==> src/rtl/ctrl_mc.sv <==
// Multi-cycle control unit: decodes opcode/func3/b into datapath selects through a
// FLUSH/EXEC/MEM_WAIT/WB state machine with a timed req/ack data-memory handshake.
module ctrl_mc #(
  parameter int FLUSH_SLOTS = 1,
  parameter int RST_NOPS    = 1,
  parameter int MEM_TIMEOUT = 15
) (
  input  logic       clk,
  input  logic       rst,
  input  logic [4:0] opcode,
  input  logic [2:0] func3,
  input  logic       b,
  input  logic [1:0] addr_lo,
  input  logic       hold,
  input  logic       mem_ack,
  output logic       mem_req,
  output logic       we,
  output logic [3:0] mem_be,
  output logic       reg_wr,
  output logic [1:0] pc_sel,
  output logic       mem_sel,
  output logic [1:0] inst_sel,
  output logic       bus_err
);
  localparam logic [4:0] OPC_LOAD = 5'b00000, OPC_STORE = 5'b01000, OPC_BRANCH = 5'b11000;
  localparam logic [4:0] OPC_JAL = 5'b11011, OPC_JALR = 5'b11001, OPC_OP = 5'b01100;
  localparam logic [4:0] OPC_OP_IMM = 5'b00100, OPC_LUI = 5'b01101;
  localparam logic [2:0] F3_SB = 3'b000, F3_SH = 3'b001, F3_SBU = 3'b100, F3_SHU = 3'b101;
  localparam logic [1:0] PC_P4 = 2'd0, PC_ALU = 2'd1, PC_OLD = 2'd2;
  localparam logic       MEM_PC = 1'b0, MEM_ALU = 1'b1;
  localparam logic [1:0] INST_MEM = 2'd0, INST_OLD = 2'd1, INST_NOP = 2'd2;

  localparam int FC_MAX = (FLUSH_SLOTS > RST_NOPS) ? FLUSH_SLOTS : RST_NOPS;
  localparam int FC_W   = $clog2(FC_MAX + 1);
  localparam int TO_W   = (MEM_TIMEOUT > 0) ? $clog2(MEM_TIMEOUT + 1) : 1;
  localparam bit TO_EN  = (MEM_TIMEOUT != 0);
  localparam logic [FC_W-1:0] FC_SLOTS = FC_W'(FLUSH_SLOTS);
  localparam logic [FC_W-1:0] FC_RST   = FC_W'(RST_NOPS);
  localparam logic [TO_W-1:0] TO_MAX   = TO_W'(MEM_TIMEOUT);
  localparam logic [TO_W-1:0] TO_SAT   = '1;

  typedef enum logic [1:0] {S_FLUSH = 2'd0, S_EXEC = 2'd1, S_MEM_WAIT = 2'd2, S_WB = 2'd3} state_t;

  state_t          state_r, next_state_s;
  logic [FC_W-1:0] flush_cnt_r, flush_cnt_nxt_s;
  logic [TO_W-1:0] to_cnt_r, to_cnt_nxt_s;
  logic            post_rst_r;
  logic            is_load_s, is_store_s, is_mem_s, redirect_s, writes_rd_s, timeout_s;

  function automatic logic [3:0] byte_en(input logic [2:0] f3, input logic [1:0] lo);
    case (f3)
      F3_SB, F3_SBU: byte_en = 4'b0001 << lo;
      F3_SH, F3_SHU: byte_en = 4'b0011 << {lo[1], 1'b0};
      default:       byte_en = 4'b1111;
    endcase
  endfunction

  assign is_load_s  = (opcode == OPC_LOAD);
  assign is_store_s = (opcode == OPC_STORE);
  assign is_mem_s   = is_load_s || is_store_s;
  assign redirect_s = (opcode == OPC_JAL) || (opcode == OPC_JALR) || ((opcode == OPC_BRANCH) && b);
  assign timeout_s  = TO_EN && (to_cnt_r == TO_MAX) && !mem_ack;

  // Opcodes that write the register file directly from EXEC
  always_comb begin
    case (opcode)
      OPC_JAL, OPC_JALR, OPC_OP, OPC_OP_IMM, OPC_LUI: writes_rd_s = 1'b1;
      default:                                        writes_rd_s = 1'b0;
    endcase
  end

  // State and counter registers
  always_ff @(posedge clk) begin
    if (rst) begin
      state_r     <= S_FLUSH;
      flush_cnt_r <= FC_RST;
      to_cnt_r    <= '0;
      post_rst_r  <= 1'b1;
    end else begin
      state_r     <= next_state_s;
      flush_cnt_r <= flush_cnt_nxt_s;
      to_cnt_r    <= to_cnt_nxt_s;
      post_rst_r  <= 1'b0;
    end
  end

  // Next state; hold freezes everything
  always_comb begin
    next_state_s    = state_r;
    flush_cnt_nxt_s = flush_cnt_r;
    to_cnt_nxt_s    = to_cnt_r;
    if (hold) begin
      next_state_s = state_r;
    end else begin
      case (state_r)
        S_FLUSH: begin
          if (flush_cnt_r <= FC_W'(1)) begin
            next_state_s = S_EXEC;
          end else begin
            flush_cnt_nxt_s = flush_cnt_r - FC_W'(1);
          end
        end
        S_EXEC: begin
          if (is_mem_s) begin
            to_cnt_nxt_s = TO_W'(1);
            if (mem_ack) begin
              next_state_s    = is_load_s ? S_WB : S_FLUSH;
              flush_cnt_nxt_s = FC_SLOTS;
            end else begin
              next_state_s = S_MEM_WAIT;
            end
          end else if (redirect_s) begin
            next_state_s    = S_FLUSH;
            flush_cnt_nxt_s = FC_SLOTS;
          end else begin
            next_state_s = S_EXEC;
          end
        end
        S_MEM_WAIT: begin
          if (mem_ack) begin
            next_state_s    = is_load_s ? S_WB : S_FLUSH;
            flush_cnt_nxt_s = FC_SLOTS;
          end else if (timeout_s) begin
            next_state_s    = S_FLUSH;
            flush_cnt_nxt_s = FC_SLOTS;
          end else if (to_cnt_r != TO_SAT) begin
            to_cnt_nxt_s = to_cnt_r + TO_W'(1);
          end else begin
            to_cnt_nxt_s = to_cnt_r;
          end
        end
        S_WB: begin
          next_state_s    = S_FLUSH;
          flush_cnt_nxt_s = FC_SLOTS;
        end
        default: next_state_s = S_FLUSH;
      endcase
    end
  end

  // Output decode from state and inputs; reset and its following cycle force a quiet NOP
  always_comb begin
    mem_req  = 1'b0;
    we       = 1'b0;
    mem_be   = 4'b0000;
    reg_wr   = 1'b0;
    pc_sel   = PC_OLD;
    mem_sel  = MEM_PC;
    inst_sel = INST_NOP;
    bus_err  = 1'b0;
    if (rst || post_rst_r) begin
      inst_sel = INST_NOP;
    end else begin
      case (state_r)
        S_FLUSH: begin
          pc_sel   = hold ? PC_OLD : PC_P4;
          inst_sel = hold ? INST_OLD : INST_NOP;
        end
        S_EXEC: begin
          if (hold) begin
            inst_sel = INST_OLD;
          end else if (is_mem_s) begin
            mem_req  = 1'b1;
            we       = is_store_s;
            mem_be   = byte_en(func3, addr_lo);
            mem_sel  = MEM_ALU;
            inst_sel = INST_OLD;
          end else begin
            reg_wr   = writes_rd_s;
            pc_sel   = redirect_s ? PC_ALU : PC_P4;
            inst_sel = redirect_s ? INST_NOP : INST_MEM;
          end
        end
        S_MEM_WAIT: begin
          if (!hold && timeout_s) begin
            bus_err  = 1'b1;
            inst_sel = INST_NOP;
          end else begin
            mem_req  = 1'b1;
            we       = is_store_s;
            mem_be   = byte_en(func3, addr_lo);
            mem_sel  = MEM_ALU;
            inst_sel = INST_OLD;
          end
        end
        S_WB: begin
          if (hold) begin
            inst_sel = INST_OLD;
          end else begin
            reg_wr = 1'b1;
            pc_sel = PC_P4;
          end
        end
        default: inst_sel = INST_NOP;
      endcase
    end
  end
endmodule

==> config.mk <==
export PLATFORM = ihp-sg13g2
export DESIGN_NAME = ctrl_mc
export DESIGN_NICKNAME = d
export VERILOG_FILES = /design/src/rtl/ctrl_mc.sv
export SDC_FILE = /design/constraint.sdc
export NUM_CORES = 1
export LEC_CHECK = 0
export CORE_MARGIN = 17
export CORE_UTILIZATION = 29
export CTS_CLUSTER_DIAMETER = 120
export DETAILED_ROUTE_END_ITERATION = 7
export DONT_BUFFER_PORTS = 1
export GPL_TIMING_DRIVEN = 0
export PLACE_DENSITY = 0.47
export SETUP_SLACK_MARGIN = 0.1
export SYNTH_ARGS = -nofsm -noshare
export SYNTH_HDL_FRONTEND = slang
export SYNTH_SLANG_ARGS = --single-unit
==> constraint.sdc <==
create_clock -name clk -period 1.41 [get_ports clk]
set_clock_uncertainty 0.1 [all_clocks]
set_input_delay 0.282 -clock clk [delete_from_list [all_inputs] [get_ports clk]]
set_output_delay 0.282 -clock clk [all_outputs]
set_load 0.03 [all_outputs]
==> results of run 1 <==
metrics by stage:
stage,power (mW),util
final,0.4314,0.4208
after global routing,0.4534,0.4208
after CTS,0.4271,0.3995
after detailed placement,0.3240,0.3366
after global placement,0.3232,0.3329
after floorplan,0.3159,-
state kept, by name, summed over array words and instances, names as in the netlist:
register	flops
to_cnt_r	4
state_r	2
post_rst_r	1
critical path: cells and delay by family:
family / cells / cell delay [ns]
AND/OR/NAND/NOR: 2 / 0.29
AO/OA/AOI/OAI: 2 / 0.22
buffers and inverters: 3 / 0.28
what timing repair did:
action,4_1_cts,5_1_grt
setup buffers,16,7
pin swaps,8,8
endpoints found under the setup margin,13,12
endpoints found under the hold margin,0,0
gates resized for setup,19,6
gates cloned,0,0
path summary, 6_finish.rpt:
kind / from / to / slack [ns] / cells past startpoint
hold / removal: rst / post_rst_r / 0.04 / 0
setup reg to reg: state_r[0] / to_cnt_r[1] / 0.23 / 6
setup / recovery: opcode[1] / mem_be[3] / -0.04 / 7
hold reg to reg: to_cnt_r[3] / to_cnt_r[3] / 0.27 / 3
area by class of cell:
class	instances	area (um^2)	share of cell area
Tie cell	7	50.80	0.03080
Clock inverter	1	5.443	0.003300
Timing Repair Buffer	25	230.4	0.1397
Sequential cell	7	353.8	0.2145
Clock buffer	3	27.22	0.01650
Inverter	11	65.32	0.03960
Buffer	4	61.69	0.03740
Multi-Input combinational cell	76	854.6	0.5182
kinds of logic (layout without fill, tap and decap cells):
family,Yosys count,after routing,synth area share
other cells,1,7,0.005875
buf+inv,15,44,0.07931
compound gates,29,29,0.2436
simple gates,47,47,0.3936
flops,7,7,0.2776
layout by cell type (no fill, tap or decap), types with 3 or more instances in the layout:
cell	n
nor2_1	7
nand2_1	3
buf_8	3
inv_1	11
buf_4	4
buf_1	20
nand2b_2	3
a221oi_1	3
tiehi	7
or4_1	3
a22oi_1	5
a21oi_2	4
nor4_2	4
o21ai_1	9
buf_2	5
dfrbpq_2	6
nor3_1	4
nand2b_1	4
a21oi_1	6
nor2_2	3
nand3b_1	3
power by group:
group,switching (mW),internal (mW)
clock network,0.0516,0.0443
logic,0.0341,0.0270
registers,0.00237,0.272
total,0.0881,0.343
layer usage:
metal   GRT usage  part of all wire  vias to the layer above
Metal5          0                 0                        -
Metal4   0.001008             0.032                        0
Metal3    0.07034              0.41                       23
Metal1          -                 -                      426
Metal2     0.1275              0.56                      350
==> implementation parameters, run 1 <==
Parameter                              Value

Yosys
  Most frequently used flop master after synthesis    dfrbpq_1
  Share of synthesized area occupied by flip-flops and latches    0.2776
  Synth area leader    dfrbpq_1
  Mapped Area    approximately 1200 um^2
  Count of different cell masters after synthesis    30
  Number of synthesis warnings    1
  Total of flip-flops plus latches after synthesis    7
  Synthesized instance count    approximately 100
  Top cell type's share of synthesized area    0.2776
  Commonest cells in the synthesized netlist    11 x inv_1, 10 x nor2_1, 9 x a21oi_1, 9 x o21ai_1, 7 x dfrbpq_1
  Most frequently used cell type in the post-synthesis netlist    inv_1
  Mean instance size in the synthesized netlist    about 12 um^2
  Largest cells by area after synthesis    dfrbpq_1 28%, a21oi_1 6.6%, o21ai_1 6.6%, nor2_1 5.9%, inv_1 4.8%

Placement
  DP Cell Count    approximately 110
  Half-perimeter wire length after placement    2277 um
  Routability congestion estimate    roughly 0.47
  Area after DPL    ~1300 um^2
  PortBufs    0
  Worst setup slack before clock tree synthesis    -0.2059 ns

Worst setup path
  Cell Chain, Critical Path    or4_1 > buf_4 > buf_8 > nor4_2 > a21oi_2 > buf_4 > a21oi_2
  Arrival @ worst endpoint    around 1.1 ns
  Kind of end point of the critical path    primary output
  Cell with the biggest individual delay on the critical path    or4_1
  Critical path fanouts, max    8
  Biggest cell delay along the critical path    0.19 ns
  Element type at the critical path start    input port
  Start-to-end type of the worst setup path    in2out
  CP required    ~1.0 ns

Finish
  Fraction of final layout cells sized beyond drive strength 1    0.2687
  Nets    150
  Layout overhead on the synthesized area    33.48%
  Non-Filler Instances    134
  Ant. Diodes    0
  Number of fill cells    around 260
  Final instance area    1649 um^2

Timing
  RSZ-0062 raised after global routing    yes
  Slack of the critical path    -0.04497 ns
  Slew @ Worst Pin    roughly 0.35 ns
  Final clock period utilization by the worst path    1.032
  Fmax    approximately 690 MHz
  Worst slack on hold paths    between 0.04 and 0.05 ns
  Final Max Tran Viols    0
  Setup total negative slack    -0.1608 ns
  Endpoints failing setup    5
  Pins over their fanout limit    0
  Max-Slew Margin vs Limit    0.8616
  Hold Vio Cnt, Final    0
  Crit path time final    about 1.5 ns

Floorplan
  Area of the core region    approximately 4000 um^2
  Die outline width    just under 100 um
  Cell row count    16
  Vert. Die Dim    slightly below 100 um
  Effective utilization at floorplan    0.3153
  Boundary Pins    28
  DIE AREA    9856 um^2
  Tapcell Cnt    0

Status
  Run status    finished, violations left
  Violated checks    negative setup slack

Detailed routing
  Metal4 Routed Length    103 um
  WL Metal3    between 1000 and 1500 um
  Routed wire length    3173 um
  Vias after detailed routing    approximately 800
  Routed wire length per instance    23.68 um
  Post-detailed-route count of antenna-violating nets    0
  Residual DRC count    0
  Metal2 Routed Length    about 1800 um
  Detail-routed via count per cell    slightly below 6
  Initial drt markers    between 60 and 70
  Number of optimization iterations in the first detailed-route pass    4

Clock network
  Register clock-pin slew on the reported worst setup and hold paths    approximately 0.06 ns
  Clock Latency Late Sink    about 0.16 ns
  CTS Root Buffer Type    buf_2
  Number of buffers inserted by hold repair at cts    0
  Max Root-Sink Buffers    2
  TritonCTS Sinks    7
  H-tree levels    1
  Clock tree from TritonCTS    built
  Number of CTS-inserted buffers    3

Global routing
  Global router's overall resource usage    0.04786
  Initial antenna violation count    0
  Via count of the first global-routing pass    808
  Maximum number of pins on one net before global-route repair    11
  Remaining global-route overflow    0
  Global-route wire length before repair    approximately 5100 um

Pwr
  Pwr/cell area    roughly 260 nW/um^2
  Peak supply drop    roughly 2.3 mV
  Leakage Power    ~150 nW

Worst hold path
  Path class of the lowest-slack min-delay path    in2reg

Job
  Maxcap violations    0
(Power assumes the default switching activity.)
==> run 2: changes to the inputs <==
ABC_AREA = 1   (was default)
==> run 2 against run 1 <==
Sequential share of layout area increased by 0.18 points; the run still ends with negative setup slack unresolved; clock power decreased by 4.1%; highest routed layer unchanged; via count increased by 7.4%; cell count increased by 13%; flip-flop and latch count unchanged; critical path type is now reg2reg; first-iteration DRC count decreased by 14%.
==> implementation parameters, run 2 <==
Parameter                              Value

Yosys
  Count of different cell masters after synthesis    21
  Most frequently used cell type in the post-synthesis netlist    nor2_1
  Synthesized instance count    about 110
  Most frequently used flop master after synthesis    dfrbpq_1
  Share of synthesized area occupied by flip-flops and latches    0.2851
  Mapped Area    ~1200 um^2
  Largest cells by area after synthesis    dfrbpq_1 29%, nor2_1 9.7%, nand3_1 9.1%, nand2_1 7.8%, a21oi_1 7.5%
  Number of synthesis warnings    1
  Top cell type's share of synthesized area    0.2851
  Commonest cells in the synthesized netlist    16 x nor2_1, 13 x inv_1, 13 x nand2_1, 12 x nand3_1, 10 x a21oi_1
  Total of flip-flops plus latches after synthesis    7
  Mean instance size in the synthesized netlist    roughly 11 um^2
  Synth area leader    dfrbpq_1

Floorplan
  Effective utilization at floorplan    0.3116
  Vert. Die Dim    between 90 and 100 um
  Area of the core region    approximately 3900 um^2
  Cell row count    16
  Boundary Pins    28
  DIE AREA    about 9700 um^2
  Tapcell Cnt    0
  Die outline width    about 100 um

Finish
  Most common library cell in the layout ignoring fill and taps    buf_1
  Final instance area    1628 um^2
  Fraction of final layout cells sized beyond drive strength 1    0.3311
  Area taken by flip-flops and latches    352.0 um^2
  Leading cell types in the layout, fill and taps excluded    27 x buf_1, 12 x nand3_1, 11 x nor2_1
  Flip-flop count of the largest register, all copies and words added    4
  Final core utilization    0.4215
  Number of fill cells    between 200 and 300
  Ant. Diodes    0
  Layout overhead on the synthesized area    35.29%
  Multi-input gate area    816.5 um^2
  Nets    around 170
  Non-Filler Instances    between 150 and 200
  Top flop regs    to_cnt_r: 4 flops, state_r: 2 flops, post_rst_r: 1 flops
  Register with the most flip-flops    to_cnt_r

Status
  Run status    finished, violations left
  Violated checks    negative setup slack

Detailed routing
  Routed wire length per instance    approximately 21 um
  Number of optimization iterations in the first detailed-route pass    4
  Vias after detailed routing    858
  Detail-routed via count per cell    around 5.7
  Post-detailed-route count of antenna-violating nets    0
  Initial drt markers    55
  Routed wire length    approximately 3200 um
  Residual DRC count    0

Clock network
  Number of buffers inserted by hold repair at cts    0
  TritonCTS Sinks    7
  H-tree levels    1
  Clock tree from TritonCTS    built
  Register clock-pin slew on the reported worst setup and hold paths    0.05 ns
  CTS Root Buffer Type    buf_2
  Number of CTS-inserted buffers    3
  Clock Latency Late Sink    roughly 0.15 ns
  Max Root-Sink Buffers    2

Placement
  PortBufs    0
  Half-perimeter wire length after placement    ~2200 um
  Area after DPL    between 1000 and 1500 um^2
  Routability congestion estimate    between 0.4 and 0.5
  DP Cell Count    around 120
  Worst setup slack before clock tree synthesis    -0.1434 ns

Pwr
  Peak supply drop    4.673 mV
  Pwr/cell area    ~280 nW/um^2
  Post-layout power    0.4527 mW
  Leakage Power    141.4 nW

Timing
  Worst slack on hold paths    approximately 0.057 ns
  Crit path time final    approximately 1.5 ns
  Final clock period utilization by the worst path    1.079
  RSZ-0062 raised after global routing    yes
  Fmax    657.2 MHz
  Setup total negative slack    -0.3890 ns
  Slew @ Worst Pin    a little over 0.4 ns
  Endpoints failing setup    8
  Pins over their fanout limit    0
  Hold Vio Cnt, Final    0
  Max-Slew Margin vs Limit    0.8374
  Final Max Tran Viols    0
  Slack of the critical path    -0.1115 ns

Global routing
  Global-route wire length before repair    4636 um
  Global router's overall resource usage    0.04446
  Initial antenna violation count    0
  Maximum number of pins on one net before global-route repair    9
  Via count of the first global-routing pass    ~790
  Remaining global-route overflow    0

Worst setup path
  CP required    around 1.3 ns
  Kind of end point of the critical path    register
  Critical path fanouts, max    2
  Start-to-end type of the worst setup path    reg2reg
  Element type at the critical path start    register
  Arrival @ worst endpoint    approximately 1.5 ns

Job
  Maxcap violations    0

Worst hold path
  Path class of the lowest-slack min-delay path    in2reg
-- run 2: cell types whose count changed after synthesis, sizes merged, moves of 5 or more --
cell	previous run	this run
nand2b	7	0
nor2	10	19
nor2b	2	7
nand2	3	20
nand3	2	12
nor4	5	0
inv	11	16
-- run 2: power by group --
part	switching, mW	internal (mW)	total, mW
logic	0.0502	0.0310	0.0812
clock network	0.0478	0.0442	0.0921
registers	0.00405	0.275	0.279
total	0.102	0.350	0.453
-- run 2: repair_timing --
item                                    in CTS  in global routing
setup buffers                               20                 11
endpoints found under the setup margin      13                 13
pin swaps                                    7                 10
gates resized for setup                     12                 19
-- run 2: final cells by class --
class / count / area share
Buffer: 1 / 0.008919
Clock buffer: 3 / 0.01672
Clock inverter: 1 / 0.003344
Inverter: 16 / 0.07023
Multi-Input combinational cell: 84 / 0.5017
Sequential cell: 7 / 0.2163
Tie cell: 7 / 0.03122
Timing Repair Buffer: 32 / 0.1516
-- run 2: path summary, 6_finish.rpt --
path                             startpoint          end  slack (ns)  depth (start not counted)
worst max-delay path            to_cnt_r[1]  to_cnt_r[2]       -0.11                         17
worst min-delay path                    rst   post_rst_r        0.06                          0
worst max register to register  to_cnt_r[1]  to_cnt_r[2]       -0.11                         17
worst min register to register  to_cnt_r[3]  to_cnt_r[3]        0.21                          2
-- run 2: cell families after synthesis --
| group | synth area share |
|---|---|
| flip-flops | 0.2851 |
| buffers and inverters | 0.08899 |
| other | 0.006033 |
| AO/OA/AOI/OAI | 0.1418 |
| AND/OR/NAND/NOR | 0.4781 |
-- run 2: critical path, stage by stage (launching register included) --
cell and delay [ns]:
dfrbpq_2 0.20, nand2_2 0.06, buf_1 0.08, buf_1 0.07
buf_1 0.06, buf_1 0.06, buf_1 0.06, buf_1 0.07
buf_1 0.07, buf_1 0.07, buf_1 0.07, buf_1 0.06
buf_2 0.08, inv_4 0.03, nor2_2 0.03, nor3_2 0.09
nand3_1 0.08, a21oi_1 0.08
-- run 2: routing by layer --
layer | global-route usage | vias to the layer above | wire [um]
Metal1 | - | 434 | -
Metal3 | 0.06508 | 54 | 1161
Metal4 | 0 | 0 | 266
Metal2 | 0.1198 | 370 | 1731
Metal5 | 0 | - | 0
==> run 3: changes to the inputs <==
CAP_MARGIN = 20   (was default)
REMOVE_ABC_BUFFERS = 1   (was default)
==> run 3 against run 2 <==
The run still ends with negative setup slack unresolved; count of clock-buffer cells in the layout is the same; sequential share of layout area is 1.5 points higher; power is 0.74% lower; non-clock buffer count decreased by 9; setup slack improved by 0.0023 ns; core utilization fell by 2.8 points; final area decreased by 6.6%; clock power rose by 2%; sequential power hardly changed; critical path depth shrank 10; flip-flop and latch count unchanged; first-iteration DRC count shrank 22%; highest routed layer unchanged.
==> implementation parameters, run 3 (synthesis gave the netlist of run 2 again) <==
Parameter                              Value

Finish
  Leading cell types in the layout, fill and taps excluded    20 x buf_1, 13 x nor2_1, 12 x inv_1, 12 x nand3_1, 11 x nand2_1
  Final core utilization    0.3938
  Most common library cell in the layout ignoring fill and taps    buf_1
  Ant. Diodes    0
  Flip-flop count of the largest register, all copies and words added    4
  Number of fill cells    280
  Layout overhead on the synthesized area    26.40%
  Fraction of final layout cells sized beyond drive strength 1    0.2817
  Nets    between 150 and 200
  Top flop regs    to_cnt_r: 4 flops, state_r: 2 flops, post_rst_r: 1 flops
  Final instance area    around 1500 um^2
  Register with the most flip-flops    to_cnt_r

Pwr
  Peak supply drop    between 1 and 1.5 mV
  Pwr/cell area    roughly 300 nW/um^2
  Proportion of power drawn by flip-flops and latches    0.620
  Clock network power share    0.209
  Leakage Power    146.0 nW
  Post-layout power    ~0.45 mW
  Combinational power share    0.171
  Net load switching power    between 0.1 and 0.15 mW
  Net switching fraction of the power    0.2232
  Internal power    0.3489 mW

Clock network
  TritonCTS Sinks    7
  Clock tree from TritonCTS    built
  Register clock-pin slew on the reported worst setup and hold paths    approximately 0.05 ns
  Max Root-Sink Buffers    2
  Clock Latency Late Sink    between 0.15 and 0.2 ns
  CTS Root Buffer Type    buf_2
  Number of CTS-inserted buffers    3
  H-tree levels    1
  Number of buffers inserted by hold repair at cts    0

Global routing
  Global router's overall resource usage    0.04169
  Remaining global-route overflow    0
  Global-route wire length before repair    about 4300 um
  Maximum number of pins on one net before global-route repair    9
  Initial antenna violation count    0
  Via count of the first global-routing pass    between 700 and 800

Worst setup path
  Arrival @ worst endpoint    1.14 ns
  Reg2Reg Depth    12
  Cell with the biggest individual delay on the critical path    a21oi_2
  Start-to-end type of the worst setup path    reg2out
  Kind of end point of the critical path    primary output
  Startpoint of the worst setup timing path    to_cnt_r[0]
  Critical path's most frequent cell    nand2_2
  Element type at the critical path start    register
  CP required    ~1.0 ns
  Launching point of the worst reg2reg path    to_cnt_r[0]
  Biggest cell delay along the critical path    roughly 0.26 ns
  Endpoint of the most critical setup path    inst_sel[0]
  Setup slack, reg-to-reg    0.21 ns
  Critical path fanouts, max    5
  Cell Chain, Critical Path    nand2_2 > nor2b_2 > nand2_2 > o21ai_1 > a21oi_2 > inv_4 > nand2_2
  Capturing point of the worst reg2reg path    state_r[0]

Placement
  Routability congestion estimate    0.4491
  Half-perimeter wire length after placement    approximately 2100 um
  Area after DPL    1246 um^2
  PortBufs    0

Timing
  Slew @ Worst Pin    0.3962 ns
  Max-Slew Margin vs Limit    0.8420
  Slack of the critical path    -0.1092 ns
  Fmax    about 660 MHz
  Crit path time final    between 1.5 and 2 ns
  RSZ-0062 raised after global routing    yes
  Setup total negative slack    -0.4131 ns
  Final clock period utilization by the worst path    1.077
  Final Max Tran Viols    0
  Hold Vio Cnt, Final    0
  Endpoints failing setup    5
  Pins over their fanout limit    0

Detailed routing
  Routed wire length per instance    roughly 20 um
  Number of optimization iterations in the first detailed-route pass    4
  Routed wire length    ~2800 um
  Detail-routed via count per cell    5.387
  Vias after detailed routing    ~770
  Post-detailed-route count of antenna-violating nets    0
  Residual DRC count    0
  Initial drt markers    43

Worst hold path
  Path class of the lowest-slack min-delay path    in2reg

Floorplan
  Cell row count    16
  DIE AREA    about 9700 um^2
  Vert. Die Dim    98.41 um
  Tapcell Cnt    0
  Die outline width    between 90 and 100 um
  Boundary Pins    28
  Area of the core region    3861 um^2
  Effective utilization at floorplan    0.3116

Status
  Violated checks    negative setup slack
  Run status    finished, violations left

Job
  Maxcap violations    0
[run 3: timing repair]
action	4_1_cts	5_1_grt
setup endpoints to repair	13	11
gates resized for setup	23	1
pin swaps	9	8
setup buffers	16	7
[run 3: cell type report]
| type | instances | area, um^2 | area share |
|---|---|---|---|
| Clock buffer | 3 | 27.22 | 0.01790 |
| Tie cell | 7 | 50.80 | 0.03341 |
| Clock inverter | 1 | 5.443 | 0.003580 |
| Sequential cell | 7 | 352.0 | 0.2315 |
| Timing Repair Buffer | 24 | 186.9 | 0.1229 |
| Multi-Input combinational cell | 84 | 791.1 | 0.5203 |
| Inverter | 16 | 107.1 | 0.07041 |
[run 3: per-layer routing]
layer   up-vias  routed length (um)  track usage  share of wire
Metal5        -                   0            0              0
Metal4        0                  34            0          0.012
Metal3       10                1301      0.06469           0.46
Metal2      337                1491       0.1074           0.53
Metal1      418                   -            -              -
[run 3: through the flow]
stage | hold slack (ns) | setup WS, ns | cells
after floorplan | 0.1787 | -0.1068 | 114
after global placement | 0.1948 | -0.2244 | 114
after detailed placement | 0.2001 | -0.2448 | 115
after CTS | 0.04972 | -0.1335 | 135
after global routing | 0.03755 | -0.2318 | 142
final | 0.05436 | -0.1092 | 142
[run 3: how the worst min path moves through the flow]
stage | startpoint | endpoint | cells past startpoint
6_report | rst | post_rst_r | 0
5_1_grt | rst | post_rst_r | 0
4_1_cts | rst | post_rst_r | 0
3_5_place_dp | to_cnt_r[3] | to_cnt_r[3] | 2
3_3_place_gp | to_cnt_r[3] | to_cnt_r[3] | 2
2_1_floorplan | to_cnt_r[3] | to_cnt_r[3] | 2
[run 3: power groups by stage]
stage	combinational, mW	clock, mW	sequential (mW)
floorplan	0.0510	0	0.280
global placement	0.0597	0	0.281
detailed placement	0.0606	0	0.281
CTS	0.0739	0.0969	0.278
global route	0.0851	0.107	0.278
finish	0.0770	0.0938	0.278
[run 3: critical path, delay by kind of cell, from the launching register on]
family | cells | cell delay (ns)
AND/OR/NAND/NOR | 4 | 0.31
flip-flops | 1 | 0.20
buffers and inverters | 1 | 0.09
AO/OA/AOI/OAI | 2 | 0.40
